--- config.mk ---
export PLATFORM = ihp-sg13g2
export DESIGN_NAME = serial_receiver
export DESIGN_NICKNAME = d
export VERILOG_FILES = /design/src/rtl/serial_receiver.sv
export SDC_FILE = /design/constraint.sdc
export NUM_CORES = 1
export LEC_CHECK = 0
export BUFFER_PORTS_ARGS = -buffer_cell sg13g2_buf_2
export CORE_MARGIN = 18
export CORE_UTILIZATION = 35
export DETAILED_ROUTE_END_ITERATION = 7
export SKIP_LAST_GASP = 1
export SLEW_MARGIN = 10
export SYNTH_ARGS = -nofsm -noshare
export SYNTH_HDL_FRONTEND = slang
export SYNTH_SLANG_ARGS = --single-unit
--- constraint.sdc ---
create_clock -name clockpulse -period 1.56 [get_ports clockpulse]
set_input_delay 0.234 -clock clockpulse [delete_from_list [all_inputs] [get_ports clockpulse]]
set_output_delay 0.234 -clock clockpulse [all_outputs]
set_load 0.1 [all_outputs]
--- src/rtl/serial_receiver.sv ---
// serial_receiver: start/data/[parity]/stop UART-style deserializer, one bit per clock edge; optional even parity via SERIAL_RECEIVER_PARITY_EN
module serial_receiver #(
  parameter int WIDTH = 8
) (
  input  logic             clockpulse,
  input  logic             clear_,
  input  logic             data,
  output logic [WIDTH-1:0] word,
  output logic             word_valid,
  input  logic             word_ready,
  output logic             framing_error,
  output logic             overrun,
  output logic             parity_error
);
  localparam int CW = $clog2(WIDTH);
  localparam logic [CW-1:0] LAST = CW'(WIDTH - 1);
`ifdef SERIAL_RECEIVER_PARITY_EN
  typedef enum logic [1:0] {IDLE, DATA, PARITY, STOP} state_t;
  logic par;
`else
  typedef enum logic [1:0] {IDLE, DATA, STOP} state_t;
  assign parity_error = 1'b0;
`endif
  state_t          state;
  logic [CW-1:0]   cnt;
  logic [WIDTH-1:0] shreg;
  // frame FSM with registered word handshake and error flags
  always_ff @(posedge clockpulse or negedge clear_) begin
    if (!clear_) begin
      state         <= IDLE;
      cnt           <= '0;
      shreg         <= '0;
      word          <= '0;
      word_valid    <= 1'b0;
      framing_error <= 1'b0;
      overrun       <= 1'b0;
`ifdef SERIAL_RECEIVER_PARITY_EN
      par           <= 1'b0;
      parity_error  <= 1'b0;
`endif
    end else begin
      framing_error <= 1'b0;
`ifdef SERIAL_RECEIVER_PARITY_EN
      parity_error  <= 1'b0;
`endif
      if (word_valid && word_ready) word_valid <= 1'b0;
      case (state)
        IDLE: if (!data) begin
          state <= DATA;
          cnt   <= '0;
        end
        DATA: begin
          shreg[cnt] <= data;
          cnt        <= cnt + CW'(1);
`ifdef SERIAL_RECEIVER_PARITY_EN
          if (cnt == LAST) state <= PARITY;
`else
          if (cnt == LAST) state <= STOP;
`endif
        end
`ifdef SERIAL_RECEIVER_PARITY_EN
        PARITY: begin
          par   <= data;
          state <= STOP;
        end
`endif
        STOP: begin
          state <= IDLE;
          if (!data) framing_error <= 1'b1;
`ifdef SERIAL_RECEIVER_PARITY_EN
          else if (^{shreg, par}) parity_error <= 1'b1;
`endif
          else if (!word_valid || word_ready) begin
            word       <= shreg;
            word_valid <= 1'b1;
          end else overrun <= 1'b1;
        end
        default: state <= IDLE;
      endcase
    end
  end
endmodule

After elaboration in Yosys (flattened, before gate mapping). Index checks and enable logic that the tools add are counted.

$add $sub $neg: 1. $lt $le $gt $ge: 2. Equality and inequality tests: 5. Muxes and demuxes: 14. Bitwise operators: 1. Reduce and logical (&&, ||, !) cells: 10.

Operators with widths (number): 8-bit bitwise mux (1); 1-bit two-way mux (7); 3-bit case mux with 2 select lines (1); 3-bit AND reduction (2); 3-bit by 4-bit < comparator with 1-bit output, second input constant (1); 2-bit two-way mux (2); 2-bit != test, second input constant (2); 2-bit case mux with 2 select lines (1); 2-bit AND reduction (2); 3-bit by 1-bit adder with 3-bit output, second input constant (1); 1-bit demux with 3-bit select (1); 3-bit == test, second input constant (1); 3-bit by 1-bit greater-or-equal comparator with 1-bit output, second input constant (1); 3-bit two-way mux (1); 2-bit by 1-bit == test with 1-bit output, second input constant (1); 2-bit == test, second input constant (1); 1-bit logical AND (2); 2-bit zero test (1); 2-bit nonzero test (1); 1-bit zero test (1); 1-bit logical OR (1); 1-bit inverter (1).

Flip-flop bits (word level): 24. Input bits: 4. Output and inout port bits: 12. Logic and storage cells: 40.

Depth between registers and ports, before layout. Gate-level depths: netlist of run 1.

Depth after elaboration: 5. Gate-level depth with buffers: 4. Mapped depth without buffers: 3.

Least setup slack after synthesis of run 1. Ideal clock, no wire load.

Path kind: register to register. Start: reg word_valid. End: reg word[0]. Library setup time: 120 ps. Arrival: 926 ps. Data required time: 1440 ps. Slack: 513 ps. Cell stages (with the launch flop): 4. Period minus slack after synthesis: 1047 ps. Cells stage by stage: dfrbpq_1 nor2b_1 nor2_2 mux2_1.

Cells in the longest elaborated chain, start to end: 3.

Ends and longest elaborated chain: start, declared (line 9) `output logic word_valid,`; start signal, assigned (line 34) `word_valid <= 1'b0;`; start signal, assigned (line 46) `if (word_valid && word_ready) word_valid <= 1'b0;`; start signal, assigned (line 75) `word_valid <= 1'b1;`; 1-bit zero test (line 73) `else if (!word_valid || word_ready) begin`; 1-bit logical OR (line 73); 3-bit AND reduction (no line); end signal, assigned (line 74) `word <= shreg;`; end, declared (line 8) `output logic [WIDTH-1:0] word,`.

Every way passes these cells. A chain may end at the register's enable or synchronous reset.

Worst setup path after layout of run 1.
Start: reg state[0]. End: reg word[0].

Cells in the longest elaborated chain, start to end: 2.

Ends and longest elaborated chain: start, declared (line 24) `state_t state;`; start signal, assigned (line 30) `state <= IDLE;`; start signal, assigned (line 49) `state <= DATA;`; start signal, assigned (line 58) `if (cnt == LAST) state <= STOP;`; 2-bit == test (line 47) `case (state)`; 3-bit AND reduction (no line).

Every way passes these cells.

==> metrics.cfg, run 1 <==
[sta]
slew_headroom_pct = 90.2
fmax_ghz = 1.02
clock_skew_ns = 0.00530
slew_violations = 0
fin_crit_sh_pct = 63.1
hold_ws_ns = 0.178
fin_crit_ns = 0.984
setup_tns_ns = 0
drv_fanout = 0
finalSetupViolCount = 0
max_slew.worst_pin.slew_ns = 0.247
hold_viol_final = 0
grt_setup_unrepaired = no

[global_route]
overflow = 0
grt_max_degree = 9
grt_pass1_vias = 678
grt.total_usage_pct = 3.41
grt_pass1_wl_um = 4390
antenna_found_initial = 0

[synth]
synth_area_leaders = dfrbpq_1 (63%), mux2_1 (18%), nor3_1 (3.4%), o21ai_1 (2.9%), nand2b_1 (2.4%)
synth_seq_cells = 24
synth_top_cell_by_area = dfrbpq_1
synthesis.area_um2 = 1870
yosysMostFrequentCell = dfrbpq_1
synthFlopType = dfrbpq_1
synthTopCellsByCount = dfrbpq_1 (24), mux2_1 (18), nor3_1 (7), o21ai_1 (6), nand2b_1 (5)
synth_top_area_share_pct = 63.0
synth_cell_types = 18
syn-mean-instance-area_um2 = 22.7
syn_inst = 82
synth_nets = 86
ys_warn_count = 1
yosysSeqAreaShare_pct = 63.0

[routing]
wl_per_cell_um = 24.7
drt.antenna.violating_nets = 0
viasPerCell = 5.94
firstDrtPassIters = 4
finalWirelength_um = 2540
drc_errors = 0
vias = 612
first_iter_violations = 13

[min_path]
hold_path_depth = 2
holdCritPathClass = in -> reg

[worst_setup_path]
required_ns = 1.63
critPathBufInv = 0
path_max_fanout = 8
crit_type = reg -> reg
crit_cells = 3
crit_family = simple AND/OR/NAND/NOR gates
startpoint_type = flop
crit_chain = nand3b_1 -> nor2_2 -> mux2_1
endpoint_kind = flop
cpPeakStageDelay_ns = 0.25
critPathSlowestCell = nor2_2
worstPathArrival_ns = 1.06
reg2reg_depth = 3

[job]
cap_violations = 0

[finish]
syn_to_final_growth_pct = 10.5
antennaDiodeCount = 0
drive_gt1_share_pct = 19.4
final_area_um2 = 2060
final_cells = 103
nets = 109

[clocking]
cts_resized = 0
cts-root-buf = buf_4
ctsHtreeMaxLevel = 2
clock_latency_ns = 0.19
clockBufferDepth = 2
postCtsHoldBufs = 0
cts_buffers = 5
cts_tree = built
clkSinkCount = 24
clk_pin_slew_worst_paths_ns = 0.05
cts_setup_buffers = 0

[floorplanning]
tap_cells = 0
die_w_um = 109
dieArea_um2 = 11900
placementRows = 19
core-area_um2 = 5210
initial_utilization_pct = 35.8
chipHeight_um = 109
ios = 16

[placement]
dpl_cell_area_um2 = 1990
hpwl_um = 1950
place_inst = 98
place_congestion = 0.446
io_buffers = 14

[run_status]
status = completed

[power]
p_leak_nw = 208
clkPwrFrac_pct = 12.3
power.switching_mw = 0.531
p_seq_share_pct = 61.0
switching_share_pct = 26.7
power.density_nw_per_um2 = 964
p_int_mw = 1.46
ir_worst_vdd_v = 0.00305
p_comb_share_pct = 26.8

final timing paths:
| kind | startpoint | end | slack [ns] |
|---|---|---|---|
| worst max-delay path | state[0]$_DFFE_PN0P_ | word[0]$_DFFE_PN0P_ | 0.58 |
| worst min-delay path | data | framing_error$_DFF_PN0_ | 0.18 |
| worst max register to register | state[0]$_DFFE_PN0P_ | word[0]$_DFFE_PN0P_ | 0.58 |
| worst min register to register | overrun$_DFFE_PN0P_ | overrun$_DFFE_PN0P_ | 0.29 |
| max in group asynchronous | clear_ | shreg[5]$_DFFE_PN0P_ | 1.01 |
| min in group asynchronous | clear_ | word[4]$_DFFE_PN0P_ | 0.28 |
through the flow:
| step | setup WS (ns) | power, mW | utilization, % |
|---|---|---|---|
| detailed placement | 0.520 | 1.76 | 38.2 |
| global placement | 0.546 | 1.74 | 38.2 |
| global route | 0.496 | 2.08 | 39.6 |
| CTS | 0.567 | 2.00 | 39.6 |
| floorplan | 0.513 | 1.66 | - |
| finish | 0.576 | 1.99 | 39.6 |
sequential cells by signal, indices dropped and copies added (netlist names):
| name | flops |
|---|---|
| shreg | 8 |
| word | 8 |
| cnt | 3 |
| state | 2 |
| framing_error | 1 |
| overrun | 1 |
| word_valid | 1 |
final cells by class:
cell class,count,area (µm²)
Multi-Input combinational cell,49,613
Inverter,4,21.8
Fill cell,310,3140
Sequential cell,24,1180
Timing Repair Buffer,20,171
Clock buffer,5,72.6
Tie cell,1,7.26
placed cells by master, fill, tap and decap left out, drive strengths merged:
master	Yosys	final
nand2	2	2
a21o	1	1
nor3	7	7
nand3b	2	2
dfrbpq	24	24
nor4	1	1
mux2	18	18
nand2b	5	5
inv	4	4
nor2	4	4
buf	4	25
o21ai	6	6
nor2b	2	2
or2	1	1
tielo	1	1
power by group through the flow:
stage,clock network (mW),logic [mW],registers [mW]
after CTS,0.250,0.536,1.21
after global routing,0.271,0.579,1.23
after global placement,0,0.524,1.22
final,0.244,0.532,1.21
after floorplan,0,0.301,1.36
after detailed placement,0,0.535,1.23
cells by family after synthesis:
family	count (synthesis)	synth area share (%)
AND/OR/NAND/NOR	24	11.8
buffers and inverters	8	3.70
flip-flops	24	63.0
other	1	0.389
AO/OA/AOI/OAI	7	3.60
multiplexers	18	17.5
per-layer routing:
layer	vias to the layer above	GRT usage (%)	wire length (µm)
Metal4	2	0	28
Metal5	-	0	2
Metal3	9	5.14	1080
Metal2	258	9.01	1430
Metal1	343	-	-
Note: power is estimated with default switching activity, not from simulation.
==> run 2, diff against run 1 <==
clock period = 0.85 ns   (was 1.56 ns; I/O delays follow)
==> run 2 against run 1 <==
Net effect:
- via count up 3.9%
- routed wire length rose by 2.9%
- count of clock-buffer cells in the layout increased by 3
- sequential cell count unchanged
- sequential share of layout area fell by 3.1 points
- power up 93%
- maximum frequency up 23%
- critical path type unchanged
- highest routed layer is now Metal4
==> metrics.cfg, run 2 (synthesis gave the netlist of run 1 again) <==
[floorplanning]
chipHeight_um = 109  ; unchanged
dieArea_um2 = 11900  ; unchanged
tap_cells = 0  ; unchanged
placementRows = 19  ; unchanged
die_w_um = 109  ; unchanged
ios = 16  ; unchanged
core-area_um2 = 5210  ; unchanged
initial_utilization_pct = 35.8  ; unchanged

[clocking]
cts_buffers = 5  ; unchanged
clk_pin_slew_worst_paths_ns = 0.04  ; about the same
clock_latency_ns = 0.19  ; about the same
cts-root-buf = buf_4
postCtsHoldBufs = 0  ; unchanged
cts_tree = built
ctsHtreeMaxLevel = 2  ; unchanged
clkSinkCount = 24  ; unchanged
clockBufferDepth = 2  ; unchanged

[routing]
drt.antenna.violating_nets = 0  ; unchanged
first_iter_violations = 37  ; +24
firstDrtPassIters = 4  ; unchanged
drc_errors = 0  ; unchanged
vias = 636  ; +3.9%
wl_per_cell_um = 23.4  ; -5.4%
finalWirelength_um = 2620  ; +2.9%
viasPerCell = 5.68  ; -4.4%

[global_route]
overflow = 0  ; unchanged
grt.total_usage_pct = 3.16  ; -0.25 points
grt_pass1_vias = 690  ; +1.8%
grt_pass1_wl_um = 4080  ; -7.1%
grt_max_degree = 9  ; unchanged
antenna_found_initial = 0  ; unchanged

[worst_setup_path]
required_ns = 0.92  ; -0.71 ns
endpoint_kind = flop
r2r_end = shreg[7]$_DFFE_PN0P_
r2r-start = state[0]$_DFFE_PN0P_
worstPathArrival_ns = 0.87  ; -0.19 ns
rrSetupSlack_ns = 0.05  ; -0.53 ns
startpoint_type = flop
path_max_fanout = 5  ; -3
crit_type = reg -> reg
reg2reg_depth = 3  ; unchanged

[placement]
io_buffers = 14  ; unchanged
place_congestion = 0.447  ; +0.27%
dpl_cell_area_um2 = 2050  ; +3.0%
pre_cts_ws_ns = 0.0134  ; -0.506 ns
hpwl_um = 1950  ; -0.33%

[finish]
fill_cells = 303  ; -2.3%
top_regs = shreg x8, word x8, cnt x3
final_cell_mix = dfrbpq_1 (20), mux2_1 (18), buf_2 (17)
syn_to_final_growth_pct = 17.5
final_area_um2 = 2190  ; +6.3%
drive_gt1_share_pct = 29.5  ; +10 points
layout_commonest_cell = dfrbpq_1
antennaDiodeCount = 0  ; unchanged
nets = 115  ; +5.5%

[power]
ir_worst_vdd_v = 0.00584  ; +91%
p_leak_nw = 204  ; -2.1%
power_mw = 3.83  ; +93%
power.density_nw_per_um2 = 1750  ; +81%

[sta]
grt_setup_unrepaired = yes
slew_headroom_pct = 91.0  ; +0.82 points
finalSetupViolCount = 0  ; unchanged
hold_viol_final = 0  ; unchanged
max_slew.worst_pin.slew_ns = 0.226  ; -0.0205 ns
hold_ws_ns = 0.0851  ; -0.0933 ns
fin_crit_sh_pct = 94.0  ; +31 points
slew_violations = 0  ; unchanged
clock_skew_ns = 0.00389  ; -0.00141 ns
drv_fanout = 0  ; unchanged
fmax_ghz = 1.25  ; +23%
fin_crit_ns = 0.799  ; -0.184 ns
setup_ws_ns = 0.0507  ; -0.526 ns

[min_path]
min_to = framing_error$_DFF_PN0_
hold_path_depth = 2  ; unchanged
holdCritPathClass = in -> reg
hold_start = data

[job]
cap_violations = 0  ; unchanged

[run_status]
status = completed

## run 2: cell types whose count changed in the layout (fill, tap and decap cells not counted)
cell	before	now
buf_1	6	10
buf_2	14	17
buf_8	0	2
dfrbpq_1	24	20
dfrbpq_2	0	4
nand2b_1	5	4
nand2b_2	0	1
nor2_1	3	1
nor2_2	1	3
nor3_1	7	6
nor3_2	0	1
## run 2: repair_timing
action,CTS,global route
resized for setup,1,8
pin swaps,0,4
setup endpoints to repair,2,17
setup buffers,0,1
## run 2: per-layer routing
layer   global-route usage [%]  up-vias  wire length, µm
Metal5                       0        -                0
Metal4                       0        0               25
Metal3                    5.08        3             1090
Metal2                    7.92      277             1510
Metal1                       -      356                -
## run 2: worst max-delay path: stages, from the launching register on
cell and delay (ns):
dfrbpq_2 0.21, nand3b_1 0.14, nor2_1 0.15, mux2_1 0.19
## run 2: where the power goes
| group | switching [mW] | total [mW] | internal, mW |
|---|---|---|---|
| logic | 0.611 | 1.10 | 0.490 |
| registers | 0.167 | 2.23 | 2.06 |
| clock network | 0.237 | 0.494 | 0.256 |
| total | 1.01 | 3.83 | 2.81 |
## run 2: how the worst max path moves through the flow
stage / startpoint / end / slack (ns) / depth (start not counted)
floorplan: word_valid$_DFF_PN0_ / word[0]$_DFFE_PN0P_ / -0.05 / 3
detailed placement: state[0]$_DFFE_PN0P_ / shreg[6]$_DFFE_PN0P_ / 0.01 / 3
global placement: state[0]$_DFFE_PN0P_ / word[7]$_DFFE_PN0P_ / 0.04 / 4
global route: state[0]$_DFFE_PN0P_ / shreg[7]$_DFFE_PN0P_ / -0.02 / 3
CTS: state[0]$_DFFE_PN0P_ / shreg[7]$_DFFE_PN0P_ / -0.009 / 3
finish: state[0]$_DFFE_PN0P_ / shreg[7]$_DFFE_PN0P_ / 0.05 / 3
## run 2: area by class of cell
class,instances,area (µm²),share of cell area [%]
sequential,24,1180,54.0
multi-input combinational,49,633,28.9
timing repair buffer,26,252,11.5
clock buffer,8,94.3,4.30
inverter,4,21.8,0.993
tie,1,7.26,0.331
## run 2: stage by stage
| step | cells | util [%] | TNS, ns |
|---|---|---|---|
| finish | 112 | 42.1 | 0 |
| global route | 112 | 42.1 | -0.0242 |
| global placement | 103 | 39.4 | 0 |
| CTS | 111 | 41.3 | -0.0173 |
| detailed placement | 103 | 39.4 | 0 |
| floorplan | 82 | - | -0.424 |
